[config.mk]
export PLATFORM = ihp-sg13g2
export DESIGN_NAME = systemx_arbiter_flat
export DESIGN_NICKNAME = d
export VERILOG_FILES = /design/src/rtl/systemx_arbiter_if.sv /design/src/rtl/systemx_arbiter.sv /design/src/flat_wrapper.sv
export SDC_FILE = /design/constraint.sdc
export NUM_CORES = 1
export LEC_CHECK = 0
export BUFFER_PORTS_ARGS = -buffer_cell sg13g2_buf_4
export CAP_MARGIN = 20
export CORE_MARGIN = 20
export CORE_UTILIZATION = 35
export DETAILED_ROUTE_END_ITERATION = 8
export MAX_ROUTING_LAYER = Metal4
export SETUP_SLACK_MARGIN = 0.3
export SKIP_CTS_REPAIR_TIMING = 1
export SLEW_MARGIN = 20
export SYNTH_ARGS = -nofsm -noshare
export SYNTH_HDL_FRONTEND = slang
export SYNTH_SLANG_ARGS = --single-unit
export TNS_END_PERCENT = 20
[constraint.sdc]
create_clock -name clk -period 1.22 [get_ports clk]
set_input_delay 0.122 -clock clk [delete_from_list [all_inputs] [get_ports clk]]
set_output_delay 0.122 -clock clk [all_outputs]
set_load 0.02 [all_outputs]
[src/rtl/systemx_arbiter_if.sv]
// Request/grant bundle between the three systemx sources and the select arbiter.
// Sources drive req/done; the arbiter drives the registered select and status lines.
interface systemx_arbiter_if;
    logic [2:0] req;
    logic       done;
    logic [1:0] sel;
    logic [2:0] gnt;
    logic       busy;
    logic       timeout;

    modport master (output req, done, input sel, gnt, busy, timeout);
    modport slave  (input req, done, output sel, gnt, busy, timeout);
endinterface

[src/rtl/systemx_arbiter.sv]
// Round-robin arbiter driving the systemx 2-bit select code, with a one-cycle
// break-before-make gap between owners and a hold limit under competition.
module systemx_arbiter #(
    parameter int unsigned MAX_HOLD = 8
) (
    input  logic               clk,
    input  logic               rst,
    systemx_arbiter_if.slave   arb_if,
    output logic [1:0]         dbg_state_o
);
    // Handshake: req is a level held by each source while it wants the selector;
    // done is a single-cycle release from the current owner, only honoured in GRANT.

    typedef enum logic [1:0] {
        IDLE  = 2'd0,
        GRANT = 2'd1,
        GAP   = 2'd2
    } state_t;

    state_t     state_q;
    logic [1:0] owner_q;
    logic [1:0] last_q;
    logic [7:0] hold_q;
    logic [1:0] sel_q;
    logic [2:0] gnt_q;
    logic       busy_q;
    logic       timeout_q;

    logic [1:0] win_idx;
    logic       any_req;
    logic       owner_req;
    logic       others_req;
    logic       at_limit;

    // Search last+1, last+2, last (mod 3); scanning in reverse lets the first hit win.
    always_comb begin
        logic [2:0] pos;
        win_idx = last_q;
        for (int k = 3; k >= 1; k--) begin
            pos = {1'b0, last_q} + 3'(k);
            if (pos >= 3'd3) pos = pos - 3'd3;
            if (arb_if.req[pos[1:0]]) win_idx = pos[1:0];
        end
    end

    always_comb begin
        any_req    = |arb_if.req;
        owner_req  = arb_if.req[owner_q];
        others_req = |(arb_if.req & ~(3'b001 << owner_q));
        at_limit   = (hold_q == 8'(MAX_HOLD));
    end

    always_ff @(posedge clk) begin
        if (rst) begin
            state_q   <= IDLE;
            owner_q   <= 2'd0;
            last_q    <= 2'd2;
            hold_q    <= 8'd0;
            sel_q     <= 2'b00;
            gnt_q     <= 3'b000;
            busy_q    <= 1'b0;
            timeout_q <= 1'b0;
        end else begin
            timeout_q <= 1'b0;
            case (state_q)
                IDLE, GAP: begin
                    if (any_req) begin
                        state_q <= GRANT;
                        owner_q <= win_idx;
                        last_q  <= win_idx;
                        hold_q  <= 8'd1;
                        sel_q   <= win_idx + 2'd1;
                        gnt_q   <= 3'b001 << win_idx;
                        busy_q  <= 1'b1;
                    end else begin
                        state_q <= IDLE;
                        hold_q  <= 8'd0;
                        sel_q   <= 2'b00;
                        gnt_q   <= 3'b000;
                        busy_q  <= 1'b0;
                    end
                end
                GRANT: begin
                    if (arb_if.done || !owner_req || (at_limit && others_req)) begin
                        state_q   <= GAP;
                        hold_q    <= 8'd0;
                        sel_q     <= 2'b00;
                        gnt_q     <= 3'b000;
                        busy_q    <= 1'b1;
                        timeout_q <= !arb_if.done && owner_req;
                    end else if (!at_limit) begin
                        hold_q <= hold_q + 8'd1;
                    end
                end
                default: begin
                    state_q <= IDLE;
                    sel_q   <= 2'b00;
                    gnt_q   <= 3'b000;
                    busy_q  <= 1'b0;
                    hold_q  <= 8'd0;
                end
            endcase
        end
    end

    assign arb_if.sel     = sel_q;
    assign arb_if.gnt     = gnt_q;
    assign arb_if.busy    = busy_q;
    assign arb_if.timeout = timeout_q;
    assign dbg_state_o    = state_q;
endmodule

[src/flat_wrapper.sv]
// flat-port wrapper written by rule: the top's interface ports become plain ports
module systemx_arbiter_flat 
#(
    parameter int unsigned MAX_HOLD = 8
)
  (clk, rst, dbg_state_o, arb_if_req, arb_if_done, arb_if_sel, arb_if_gnt, arb_if_busy, arb_if_timeout);
  systemx_arbiter_if arb_if_i ();
  input  logic clk;
  input  logic rst;
  output logic [1:0] dbg_state_o;
  input wire logic [$bits(arb_if_i.req)-1:0] arb_if_req;
  input wire logic [$bits(arb_if_i.done)-1:0] arb_if_done;
  output wire logic [$bits(arb_if_i.sel)-1:0] arb_if_sel;
  output wire logic [$bits(arb_if_i.gnt)-1:0] arb_if_gnt;
  output wire logic [$bits(arb_if_i.busy)-1:0] arb_if_busy;
  output wire logic [$bits(arb_if_i.timeout)-1:0] arb_if_timeout;
  assign arb_if_i.req = arb_if_req;
  assign arb_if_i.done = arb_if_done;
  assign arb_if_sel = arb_if_i.sel;
  assign arb_if_gnt = arb_if_i.gnt;
  assign arb_if_busy = arb_if_i.busy;
  assign arb_if_timeout = arb_if_i.timeout;
  systemx_arbiter #(.MAX_HOLD(MAX_HOLD)) u_core (.clk(clk), .rst(rst), .arb_if(arb_if_i), .dbg_state_o(dbg_state_o));
endmodule
==> out/summary.md, run 1 <==
The run finished with clean final reports. The fraction of final layout cells sized beyond drive strength 1 works out to 0.171. For this block, wires on Metal2 add up to 2140 um. The number of nets still failing antenna checks after routing was 0; the count of input and output buffers was 14.

The final net count was 169. The largest incremental delay on the critical path was 210 ps. The max-capacitance violation count was 0. The remaining max-slew budget at the tightest pin is 0.916, and the number of instances in the synthesized netlist is 114. The repair_antennas step left the layout with diodes totalling 0. The initial antenna violation count is 0, and the placement-stage worst setup slack is 1.36 ps.

Traced cell by cell, the critical path runs through or4_1, nor4_2, nand3_1, buf_4, buf_2, and2_1, a221oi_1. Entering global routing, the biggest net connects 9 pins. Final hold violation count: 0. Relative to the synthesized area, the layout overhead comes to 26.9%. Counting every sink on the clock net gives 20. Including well taps, the total number of placed cells is 151.

Summed over all instances, the cell type with the most area after synthesis is sg13g2_dfrbpq_1. Dividing total power by cell area gives a power density of 595 nW/um2. The run gives 1240 ps as the critical path data arrival time. The final period utilization works out to 0.965.

The most instantiated flip-flop cell in the synthesis netlist is sg13g2_dfrbpq_1. Setup repair after global routing could not meet its margin everywhere. The logs give 0 for the remaining global-route overflow and 2 for the deepest level of the CTS H-tree. The worst setup path is launched from a flip-flop.

The top cell type's share of synthesized area was 0.516; the final worst-path setup slack was 42.7 ps. The run gives 6.18 ps as the largest clock skew in the final design. The via count of the first global-routing pass is 919.

Clock latency on the worst-skew pair, taken at its later pin, is 190 ps. Each instance of the synthesized netlist takes up on average 16.6 um2. After detailed routing, the number of remaining DRC violations is 0. The global routing usage on Metal4 is 0, and the flip-flop and latch count after synthesis is 20. Across all hold checks on the routed design, the worst slack comes to 76.4 ps.

For this run, the number of standard cells in the final layout without fillers is 164. The maximum fanout count along the critical path is 4, and the post-synthesis cell area is 1900 um2. In this run the clock root is driven by a sg13g2_buf_4. At the worst endpoint, the required time is 1280 ps. The Metal2 capacity usage during global routing was 0.119; the die footprint was 12900 um2.

The largest voltage drop on the vdd net came out at 3.98 mV. The critical path is of the flip-flop to flip-flop type. Row generation in the floorplan step produced 18 rows. Ranked by instance count, the synthesized netlist is headed by 20 x sg13g2_dfrbpq_1, 14 x sg13g2_nor2_1, 10 x sg13g2_nand2_1, 7 x sg13g2_a21oi_1, 7 x sg13g2_o21ai_1. The share of the synthesized area in compound gates (AO/OA/AOI/OAI) was 0.0822; the total count of max-transition violations in the final report was 0.

Multiplexer fraction of the synthesized cell area: 0.0296. 15 I/O pins were placed. For the standard cell area after detailed placement, the log shows 2260 um2.

By area, the combinational part of the netlist is dominated by simple AND/OR/NAND/NOR gates. The CTS buffer count is 5, and the weighted congestion at the end of routability-driven global placement is 0.575. The fraction of synthesized cell area in xor and xnor cells is 0.0612. Summed over all nets, the half-perimeter wirelength after detailed placement is 2630 um. In the detailed route, the total length drawn on Metal4 is 68 um.

The slew of the pin with the lowest slew margin works out to 210 ps. The number of synthesis warnings was 1; the width of the die was 114 um. Summed over all nets, wire length on Metal3 after detailed routing comes to 1140 um. The fraction of the mapped netlist area in simple logic gates works out to 0.271. After detailed routing, the average wire length per cell comes to 20.4 um.

For the peak clock frequency supported by timing, the log shows 0.849 GHz. Tap insertion was completed with 0 tapcells. The global routing stage identified its most utilized layer as Metal2. Sorting the synthesized cells by area gives the leading types as sg13g2_dfrbpq_1 52%, sg13g2_nor2_1 5.4%, sg13g2_nand2_1 3.8%.

Clock transition at the registers of the reported paths: 40 ps. Core region area: 5000 um2. The cell with the largest stage delay on the worst path is sg13g2_or4_1.

The total negative slack for setup checks was 0 ps. The class of the most critical hold timing path is input port to flip-flop. TritonCTS built the clock tree.

Synthesis instantiated 27 different standard cells from the library. The Metal3 track demand over resource in global routing is 0.0485, and the count of final setup violators is 0. The run gives 0.516 as the proportion of synthesized chip area in sequential cells. The first routing iteration left 80 violations. Leading cell type by number of instances after synthesis: sg13g2_dfrbpq_1.

The tools report the kind of capture point of the worst setup path as a flip-flop. Height of the chip: 114 um. The post-layout utilization of the core is 0.482. The via count of the routed design is 858, and the total wire length is 3340 um. In this run the static leakage power is 172 nW. In the routed layout, each cell is associated on average with a via count of 5.23. The first global-routing pass estimated 5350 um of wire. The minimum period implied by the final worst setup slack was 1180 ps. The max-fanout violation count is 0, and the final instance area is 2410 um2.

The initial cell density of the core was 0.380; the global routing usage summed across all routing layers was 0.0550. Before antenna repair, the detailed router went through 4 iterations. In this run the deepest clock path goes through 2 buffers. Total power for the finished layout comes to 1.43 mW.
-- final timing paths --
path,startpoint,end,slack [ps],depth (start not counted)
max,u_core.hold_q[6]$_SDFFE_PP0P_,u_core.hold_q[0]$_SDFFE_PP0P_,40,7
min,rst,u_core.arb_if.timeout$_SDFF_PP0_,80,2
max reg2reg,u_core.hold_q[6]$_SDFFE_PP0P_,u_core.hold_q[0]$_SDFFE_PP0P_,40,7
min reg2reg,u_core.arb_if.sel[1]$_SDFFE_PP0P_,u_core.arb_if.sel[1]$_SDFFE_PP0P_,300,2
-- cell families (layout without fill, tap and decap cells) --
family,count (synthesis),after routing
simple gates,57,57
other cells,1,20
flops,20,20
buf+inv,9,40
compound gates,16,16
xor+xnor,8,8
mux,3,3
-- routing by layer --
layer | part of all wire | vias to the layer above
Metal1 | - | 479
Metal5 | 0 | -
Metal2 | 0.64 | 362
Metal3 | 0.34 | 17
Metal4 | 0.020 | 0
-- power breakdown --
group | switching [mW] | internal, mW
logic | 0.0864 | 0.0721
registers | 0.0161 | 0.925
clock network | 0.154 | 0.178
-- worst max-delay path, delay by kind of cell, from the launching register on --
family,cells,cell delay (ps)
AOI/OAI and AO/OA,1,120
buffers and inverters,2,190
DFF,1,190
and+or+nand+nor,4,540
-- final cells by class --
cell class | count | area (um2)
Clock buffer | 8 | 94.3
Fill cell | 297 | 2590
Inverter | 6 | 32.7
Multi-Input combinational cell | 84 | 849
Sequential cell | 20 | 985
Tie cell | 20 | 145
Timing Repair Buffer | 26 | 301
-- state kept, by name, summed over array words and instances, names as in the netlist --
name,count
u_core.arb_if.busy,1
u_core.arb_if.gnt,3
u_core.arb_if.sel,2
u_core.arb_if.timeout,1
u_core.dbg_state_o,2
u_core.hold_q,8
u_core.last_q,2
u_core.owner_q,1
-- layout by cell type (no fill, tap or decap) --
master / instances
sg13g2_or4_1: 1
sg13g2_tiehi: 20
sg13g2_nand3_1: 5
sg13g2_or2_1: 2
sg13g2_xnor2_1: 4
sg13g2_nor4_2: 1
sg13g2_buf_1: 12
sg13g2_nand2b_1: 6
sg13g2_and2_1: 5
sg13g2_a21oi_1: 7
sg13g2_nor2b_1: 2
sg13g2_mux2_2: 1
sg13g2_nand3b_1: 1
sg13g2_buf_4: 20
sg13g2_mux2_1: 2
sg13g2_nand4_1: 2
sg13g2_dfrbpq_2: 3
sg13g2_and4_1: 1
sg13g2_inv_1: 6
sg13g2_a221oi_1: 2
sg13g2_xor2_1: 4
sg13g2_nor2_1: 14
sg13g2_nand2_1: 10
sg13g2_or3_1: 2
sg13g2_nor3_2: 1
sg13g2_nor3_1: 3
sg13g2_buf_2: 2
sg13g2_o21ai_1: 7
sg13g2_nor4_1: 1
sg13g2_dfrbpq_1: 17
No activity file was read; power rests on OpenSTA's default activity.
==> run 2, diff against run 1 <==
--- a/config.mk
+++ b/config.mk
@@ -7,7 +7,7 @@
 export LEC_CHECK = 0
 export BUFFER_PORTS_ARGS = -buffer_cell sg13g2_buf_4
 export CAP_MARGIN = 20
-export CORE_MARGIN = 20
+export CORE_MARGIN = 25
 export CORE_UTILIZATION = 35
 export DETAILED_ROUTE_END_ITERATION = 8
 export MAX_ROUTING_LAYER = Metal4
==> out/summary.md, run 2 (synthesis gave the netlist of run 1 again) <==
The flow ran to the end, and the final reports show no timing, DRC or antenna violations. The run gives 0 (unchanged) as the number of nets still failing antenna checks after routing. The global routing usage summed across all routing layers came out at 0.0432 (-0.0118).

The highest layer used for signal routing is Metal4. The library cell used most frequently in the layout, excluding fill and tap cells, is sg13g2_tiehi. Leaving out fill and tap cells, the most frequent cells in the layout are 20 x sg13g2_tiehi, 19 x sg13g2_buf_4, 15 x sg13g2_dfrbpq_1, 10 x sg13g2_nand2_1. The DRC violation count after routing was 0 (unchanged); the minimum period implied by the final worst setup slack was 1160 ps (-16.4 ps).

The first-iteration detailed-routing DRC count is 57 (-29%), and the max-fanout violation count is 0 (unchanged). Sequential cell area: 989 um2 (+0.37%). The initial antenna violation count was 0 (unchanged). For the total negative slack for setup checks, the log shows 0 ps (unchanged).

The leakage power figure is 186 nW (+7.8%). The slew of the pin with the lowest slew margin is 231 ps (+21.7 ps). The largest clock skew in the final design was 1.86 ps (-4.33 ps); the number of tap instances was 0 (unchanged). The logs give 324 (+9.1%) for the number of fill cells in the layout and 5 (unchanged) for the CTS buffer count. Peak clock frequency supported by timing: 0.861 GHz (+1.4%). The run gives 2 (unchanged) as the worst-case clock buffer depth. Endpoint required time on the critical path: 1260 ps (-20 ps). Setup repair after global routing could not meet its margin everywhere. Antenna cell count: 0 (unchanged). The via count of the routed design came out at 841 (-2.0%). The fraction of final layout cells sized beyond drive strength 1 came out at 0.230 (+0.0591).

The min-delay analysis places its worst path in the category input port to flip-flop. For the final net count, the log shows 166 (-1.8%). The Metal2 wire length is 2020 um (-5.5%). The tools report the final cell count without fillers as 161 (-1.8%). The total length of routed Metal3 wires was 1320 um (+16%); the detailed-route vias per instance was 5.22 (-0.15%). STA classifies the critical path startpoint as a flip-flop. The tools report the maximum number of pins on one net before global-route repair as 9 (unchanged). The first-pass GRT wire length was 5310 um (-0.67%); the total wire length was 3380 um (+1.3%). The remaining global-route overflow is 0 (unchanged). The maximum fanout count along the critical path works out to 7 (+3). TritonCTS built the clock tree. The post-layout utilization of the core was 0.466 (-0.0154). The power density normalized to cell area is 587 nW/um2 (-1.3%).

The critical path is of the flip-flop to flip-flop type. The logs give 0 (unchanged) for the max-capacitance violation count and 4.76 mV (+19%) for the largest voltage drop on the vdd net. The number of flip-flops in the largest register was 8 (unchanged); the count of placed standard cells including taps was 148 (-2.0%). For the core region area, the log shows 5240 um2 (+4.9%). The remaining max-slew budget at the tightest pin came out at 0.908 (-0.00865). The first-pass detailed-route iteration total came out at 4 (unchanged). The number of top-level design ports came out at 15 (unchanged).

The Metal4 wire length was 47 um (-31%); the final period utilization was 0.952 (-0.0134). The wire length per cell after detailed routing is 21.0 um (+3.2%), and the count of final setup violators is 0 (unchanged). Height of the chip: 124 um (+8.8%). The logs give 883 (-3.9%) for the via count of the first global-routing pass and 880 um2 (+3.6%) for the footprint of the multi-input gates.

The count of input and output buffers is 14 (unchanged). Largest register by flop count: u_core.hold_q. The logs give 1.44 mW (+0.22%) for the total power and 190 ps (about the same) for the worst-skew pair later-pin latency. The area growth from synthesis to layout is 28.8%. The root cell of the clock tree was sg13g2_buf_4. The tools report the total count of max-transition violations in the final report as 0 (unchanged). The worst hold slack after final layout came out at 94.1 ps (+17.7 ps). The CTS sink count came out at 20 (unchanged).

The width of the die was 124 um (+8.8%). The tools report the die footprint as 15300 um2 (+18%). The worst setup path is captured at a flip-flop. Critical path data arrival time: 1210 ps (-30 ps). The initial cell density of the core was 0.362 (-0.0176). For the total number of placement rows, the log shows 19 (+1).

The run gives 0 (unchanged) as the final hold violation count. The clock transition at the registers of the reported paths is 40 ps (about the same), and the deepest level of the CTS H-tree is 2 (unchanged). The weighted congestion at the end of routability-driven global placement was 0.565 (-1.7%). The HPWL after detailed placement came out at 2590 um (-1.8%).
-- run 2: metrics by stage --
stage                     setup slack, ps  cell area, um2
after floorplan                       202            2040
after global routing                -7.53            2440
after CTS                           -5.62            2340
final                                59.1            2440
after detailed placement             28.0            2250
after global placement               58.7            2250
-- run 2: metal layers --
layer | global-route usage | vias to the layer above
Metal5 | - | -
Metal4 | 0 | 0
Metal3 | 0.0460 | 8
Metal2 | 0.0827 | 359
Metal1 | - | 474
-- run 2: path summary, 6_finish.rpt --
path | slack [ps] | cells past startpoint | from | to
max | 60 | 5 | u_core.hold_q[0]$_SDFFE_PP0P_ | u_core.arb_if.busy$_SDFFE_PP0P_
min | 90 | 2 | rst | u_core.arb_if.gnt[1]$_SDFFE_PP0P_
max reg2reg | 60 | 5 | u_core.hold_q[0]$_SDFFE_PP0P_ | u_core.arb_if.busy$_SDFFE_PP0P_
min reg2reg | 290 | 2 | u_core.arb_if.gnt[0]$_SDFFE_PP0P_ | u_core.arb_if.gnt[0]$_SDFFE_PP0P_
-- run 2: power breakdown --
group | internal (mW) | switching [mW]
Combinational | 0.0777 | 0.0871
Clock | 0.178 | 0.148
Sequential | 0.926 | 0.0174
-- run 2: layout make-up --
type | instances | share of cell area
multi-input combinational | 84 | 0.360
inverter | 6 | 0.0134
timing repair buffer | 23 | 0.124
sequential | 20 | 0.405
tie | 20 | 0.0594
clock buffer | 8 | 0.0386
-- run 2: worst max-delay path: stages, from the launching register on --
cell and delay, ps:
sg13g2_dfrbpq_1 180, sg13g2_or4_1 220, sg13g2_nor4_2 170, sg13g2_nand3_1 160, sg13g2_buf_2 150, sg13g2_a221oi_1 130
==> run 3, diff against run 2 <==
--- a/config.mk
+++ b/config.mk
@@ -7,8 +7,8 @@
 export LEC_CHECK = 0
 export BUFFER_PORTS_ARGS = -buffer_cell sg13g2_buf_4
 export CAP_MARGIN = 20
-export CORE_MARGIN = 25
 export CORE_UTILIZATION = 35
+export CTS_BUF_LIST = sg13g2_buf_8
 export DETAILED_ROUTE_END_ITERATION = 8
 export MAX_ROUTING_LAYER = Metal4
 export SETUP_SLACK_MARGIN = 0.3
==> out/summary.md, run 3 (synthesis gave the netlist of run 1 again) <==
The top cell family by delay on the critical path was simple AND/OR/NAND/NOR gates. The flow ran to the end, and the final reports show no timing, DRC or antenna violations. The total negative slack for setup checks is 0 ps (unchanged), and the endpoint required time on the critical path is 1210 ps (-50 ps).

The via count of the first global-routing pass came out at 903 (+2.3%). In this run the worst hold path is classified as input port to flip-flop. The clock transition at the registers of the reported paths was 30 ps (about the same); the maximum fanout count along the critical path was 2 (-5).

The deepest level of the CTS H-tree came out at 2 (unchanged). The number of tap instances is 0 (unchanged). For the critical path data arrival time, the log shows 1160 ps (-50 ps). The core region area is 5240 um2 (unchanged), and the Metal2 wire length is 1820 um (-9.9%). TritonCTS built the clock tree. Count of placed standard cells including taps: 151 (+2.0%). The worst path buffer plus inverter count works out to 1 (unchanged).

The via count of the routed design was 862 (+2.5%); the number of flip-flops in the largest register was 8 (unchanged). The antenna cell count is 0 (unchanged), and the detailed-route vias per instance is 5.26 (+0.62%). The slew of the pin with the lowest slew margin works out to 276 ps (+44.5 ps). The count of input and output buffers is 14 (unchanged).

More flip-flops sit in one register than any other, and that register is u_core.hold_q. The wire length per cell after detailed routing is 19.5 um (-7.4%), and the first-pass detailed-route iteration total is 4 (unchanged). The max-fanout violation count is 0 (unchanged). For the final cell count without fillers, the log shows 164 (+1.9%). The kind of launch point of the worst setup path is a flip-flop.

The most common library cell in the layout ignoring fill and taps was sg13g2_tiehi. The HPWL after detailed placement was 2530 um (-2.0%). The logs give 19 (unchanged) for the total number of placement rows and 323 (-0.31%) for the number of fill cells in the layout. Total wire length: 3190 um (-5.7%).

The width of the die is 109 um (-12%). The logs give 127 ps (+33.2 ps) for the worst hold slack after final layout and 5 (unchanged) for the CTS buffer count. The worst hold path stage count was 2 (unchanged). The final instance area is 2470 um2 (+1.3%), and the power density normalized to cell area is 642 nW/um2 (+9.3%).

The largest incremental delay on the critical path was 210 ps (about the same); the fraction of final layout cells sized beyond drive strength 1 was 0.189 (-0.0408). The final worst-path setup slack was 44.2 ps (-14.8 ps). The maximum number of pins on one net before global-route repair came out at 9 (unchanged). The run gives 2270 um2 (+0.97%) as the standard cell area after detailed placement. Terminating pin of the worst hold path: u_core.arb_if.gnt[1]$_SDFFE_PP0P_. The largest clock skew in the final design is 2.02 ps (+0.164 ps), and the flop-to-flop setup slack is 40 ps (about the same).

The remaining max-slew budget at the tightest pin was 0.890 (-0.0178). In the layout the commonest cells are 20 x sg13g2_tiehi, 16 x sg13g2_buf_4, 16 x sg13g2_dfrbpq_1, 13 x sg13g2_nor2_1, 10 x sg13g2_nand2_1. The final period utilization was 0.964 (+0.0121). For the final net count, the log shows 169 (+1.8%).

The setup path with the least slack is of type flip-flop to flip-flop. The DRC violation count after routing is 0 (unchanged). Leakage power figure: 184 nW (-1.1%). The CTS sink count is 20 (unchanged), and the initial antenna violation count is 0 (unchanged). Total count of max-transition violations in the final report: 0 (unchanged). The Metal4 wire length is 10 um (-79%), and the remaining global-route overflow is 0 (unchanged).

The number of nets still failing antenna checks after routing is 0 (unchanged), and the die footprint is 11800 um2 (-23%). The count of final setup violators was 0 (unchanged); the height of the chip was 109 um (-12%). The startpoint of the tightest hold check path was rst. The logs give 3.32 mV (-30%) for the largest voltage drop on the vdd net and 15 (unchanged) for the number of top-level design ports. The signal on the critical path passes through or4_1, nor4_2, nand3_1, buf_4, and2_1, a221oi_1. The max-capacitance violation count is 0 (unchanged). The run gives 1.59 mW (+11%) as the total power.

Launch point of the worst reg-to-reg path: u_core.hold_q[0]$_SDFFE_PP0P_. Setup repair after global routing could not meet its margin everywhere. Relative to the synthesized area, the layout overhead comes to 30.4%.

The minimum period implied by the final worst setup slack is 1180 ps (+14.8 ps), and the first-pass GRT wire length is 5310 um (unchanged). The length in cells of the worst reg-to-reg path is 6 (+1), and the first-iteration detailed-routing DRC count is 26 (-54%). The placement-stage worst setup slack is -44.4 ps (-72.4 ps), and the worst-skew pair later-pin latency is 140 ps (-50 ps). The weighted congestion at the end of routability-driven global placement was 0.600 (+6.1%).

The post-layout utilization of the core is 0.472 (+0.00589). The initial cell density of the core is 0.362 (unchanged), and the global routing usage summed across all routing layers is 0.0578 (+0.0146). For the peak clock frequency supported by timing, the log shows 0.851 GHz (-1.3%). Kind of capture point of the worst setup path: a flip-flop. The endpoint of the lowest-slack register-to-register path is u_core.hold_q[0]$_SDFFE_PP0P_. The logs give 0 (unchanged) for the final hold violation count and 2 (unchanged) for the worst-case clock buffer depth. The total length of routed Metal3 wires was 1360 um (+3.4%). CTS placed an instance of sg13g2_buf_8 at the clock tree root.

For this design, the slowest cell found on the critical path is sg13g2_or4_1.
[run 3: cell types whose count changed in the layout (fill, tap and decap cells not counted), sizes merged]
cell  delta
inv      +3
[run 3: layer usage]
layer | global-route usage | share of wire | vias to the layer above
Metal1 | - | - | 485
Metal2 | 0.106 | 0.57 | 373
Metal3 | 0.0647 | 0.43 | 4
Metal4 | 0 | 0.0031 | 0
Metal5 | - | 0 | -
[run 3: worst max path at each step]
stage,from,endpoint,slack (ps),cells past startpoint
after floorplan,u_core.hold_q[5]$_SDFFE_PP0P_,u_core.hold_q[0]$_SDFFE_PP0P_,200,6
after global placement,u_core.hold_q[5]$_SDFFE_PP0P_,u_core.hold_q[0]$_SDFFE_PP0P_,0.2,6
after detailed placement,u_core.hold_q[5]$_SDFFE_PP0P_,u_core.hold_q[0]$_SDFFE_PP0P_,-40,6
after CTS,u_core.hold_q[5]$_SDFFE_PP0P_,u_core.hold_q[0]$_SDFFE_PP0P_,-60,6
after global routing,u_core.hold_q[0]$_SDFFE_PP0P_,u_core.hold_q[0]$_SDFFE_PP0P_,-50,6
final,u_core.hold_q[0]$_SDFFE_PP0P_,u_core.hold_q[0]$_SDFFE_PP0P_,40,6
[run 3: area by class of cell]
class	instances	area (um2)	share of cell area
Sequential cell	20	987	0.399
Multi-Input combinational cell	84	853	0.345
Timing Repair Buffer	26	323	0.130
Tie cell	20	145	0.0587
Clock buffer	5	118	0.0477
Inverter	6	32.7	0.0132
Clock inverter	3	16.3	0.00660
[run 3: power breakdown]
part | switching (mW) | internal [mW]
registers | 0.0161 | 0.930
logic | 0.0877 | 0.0753
clock network | 0.171 | 0.309
[run 3: worst reg2reg max path, stage by stage (launching register included)]
cell,delay [ps]
sg13g2_dfrbpq_2,180
sg13g2_or4_1,210
sg13g2_nor4_2,170
sg13g2_nand3_1,140
sg13g2_buf_4,110
sg13g2_and2_1,70
sg13g2_a221oi_1,150
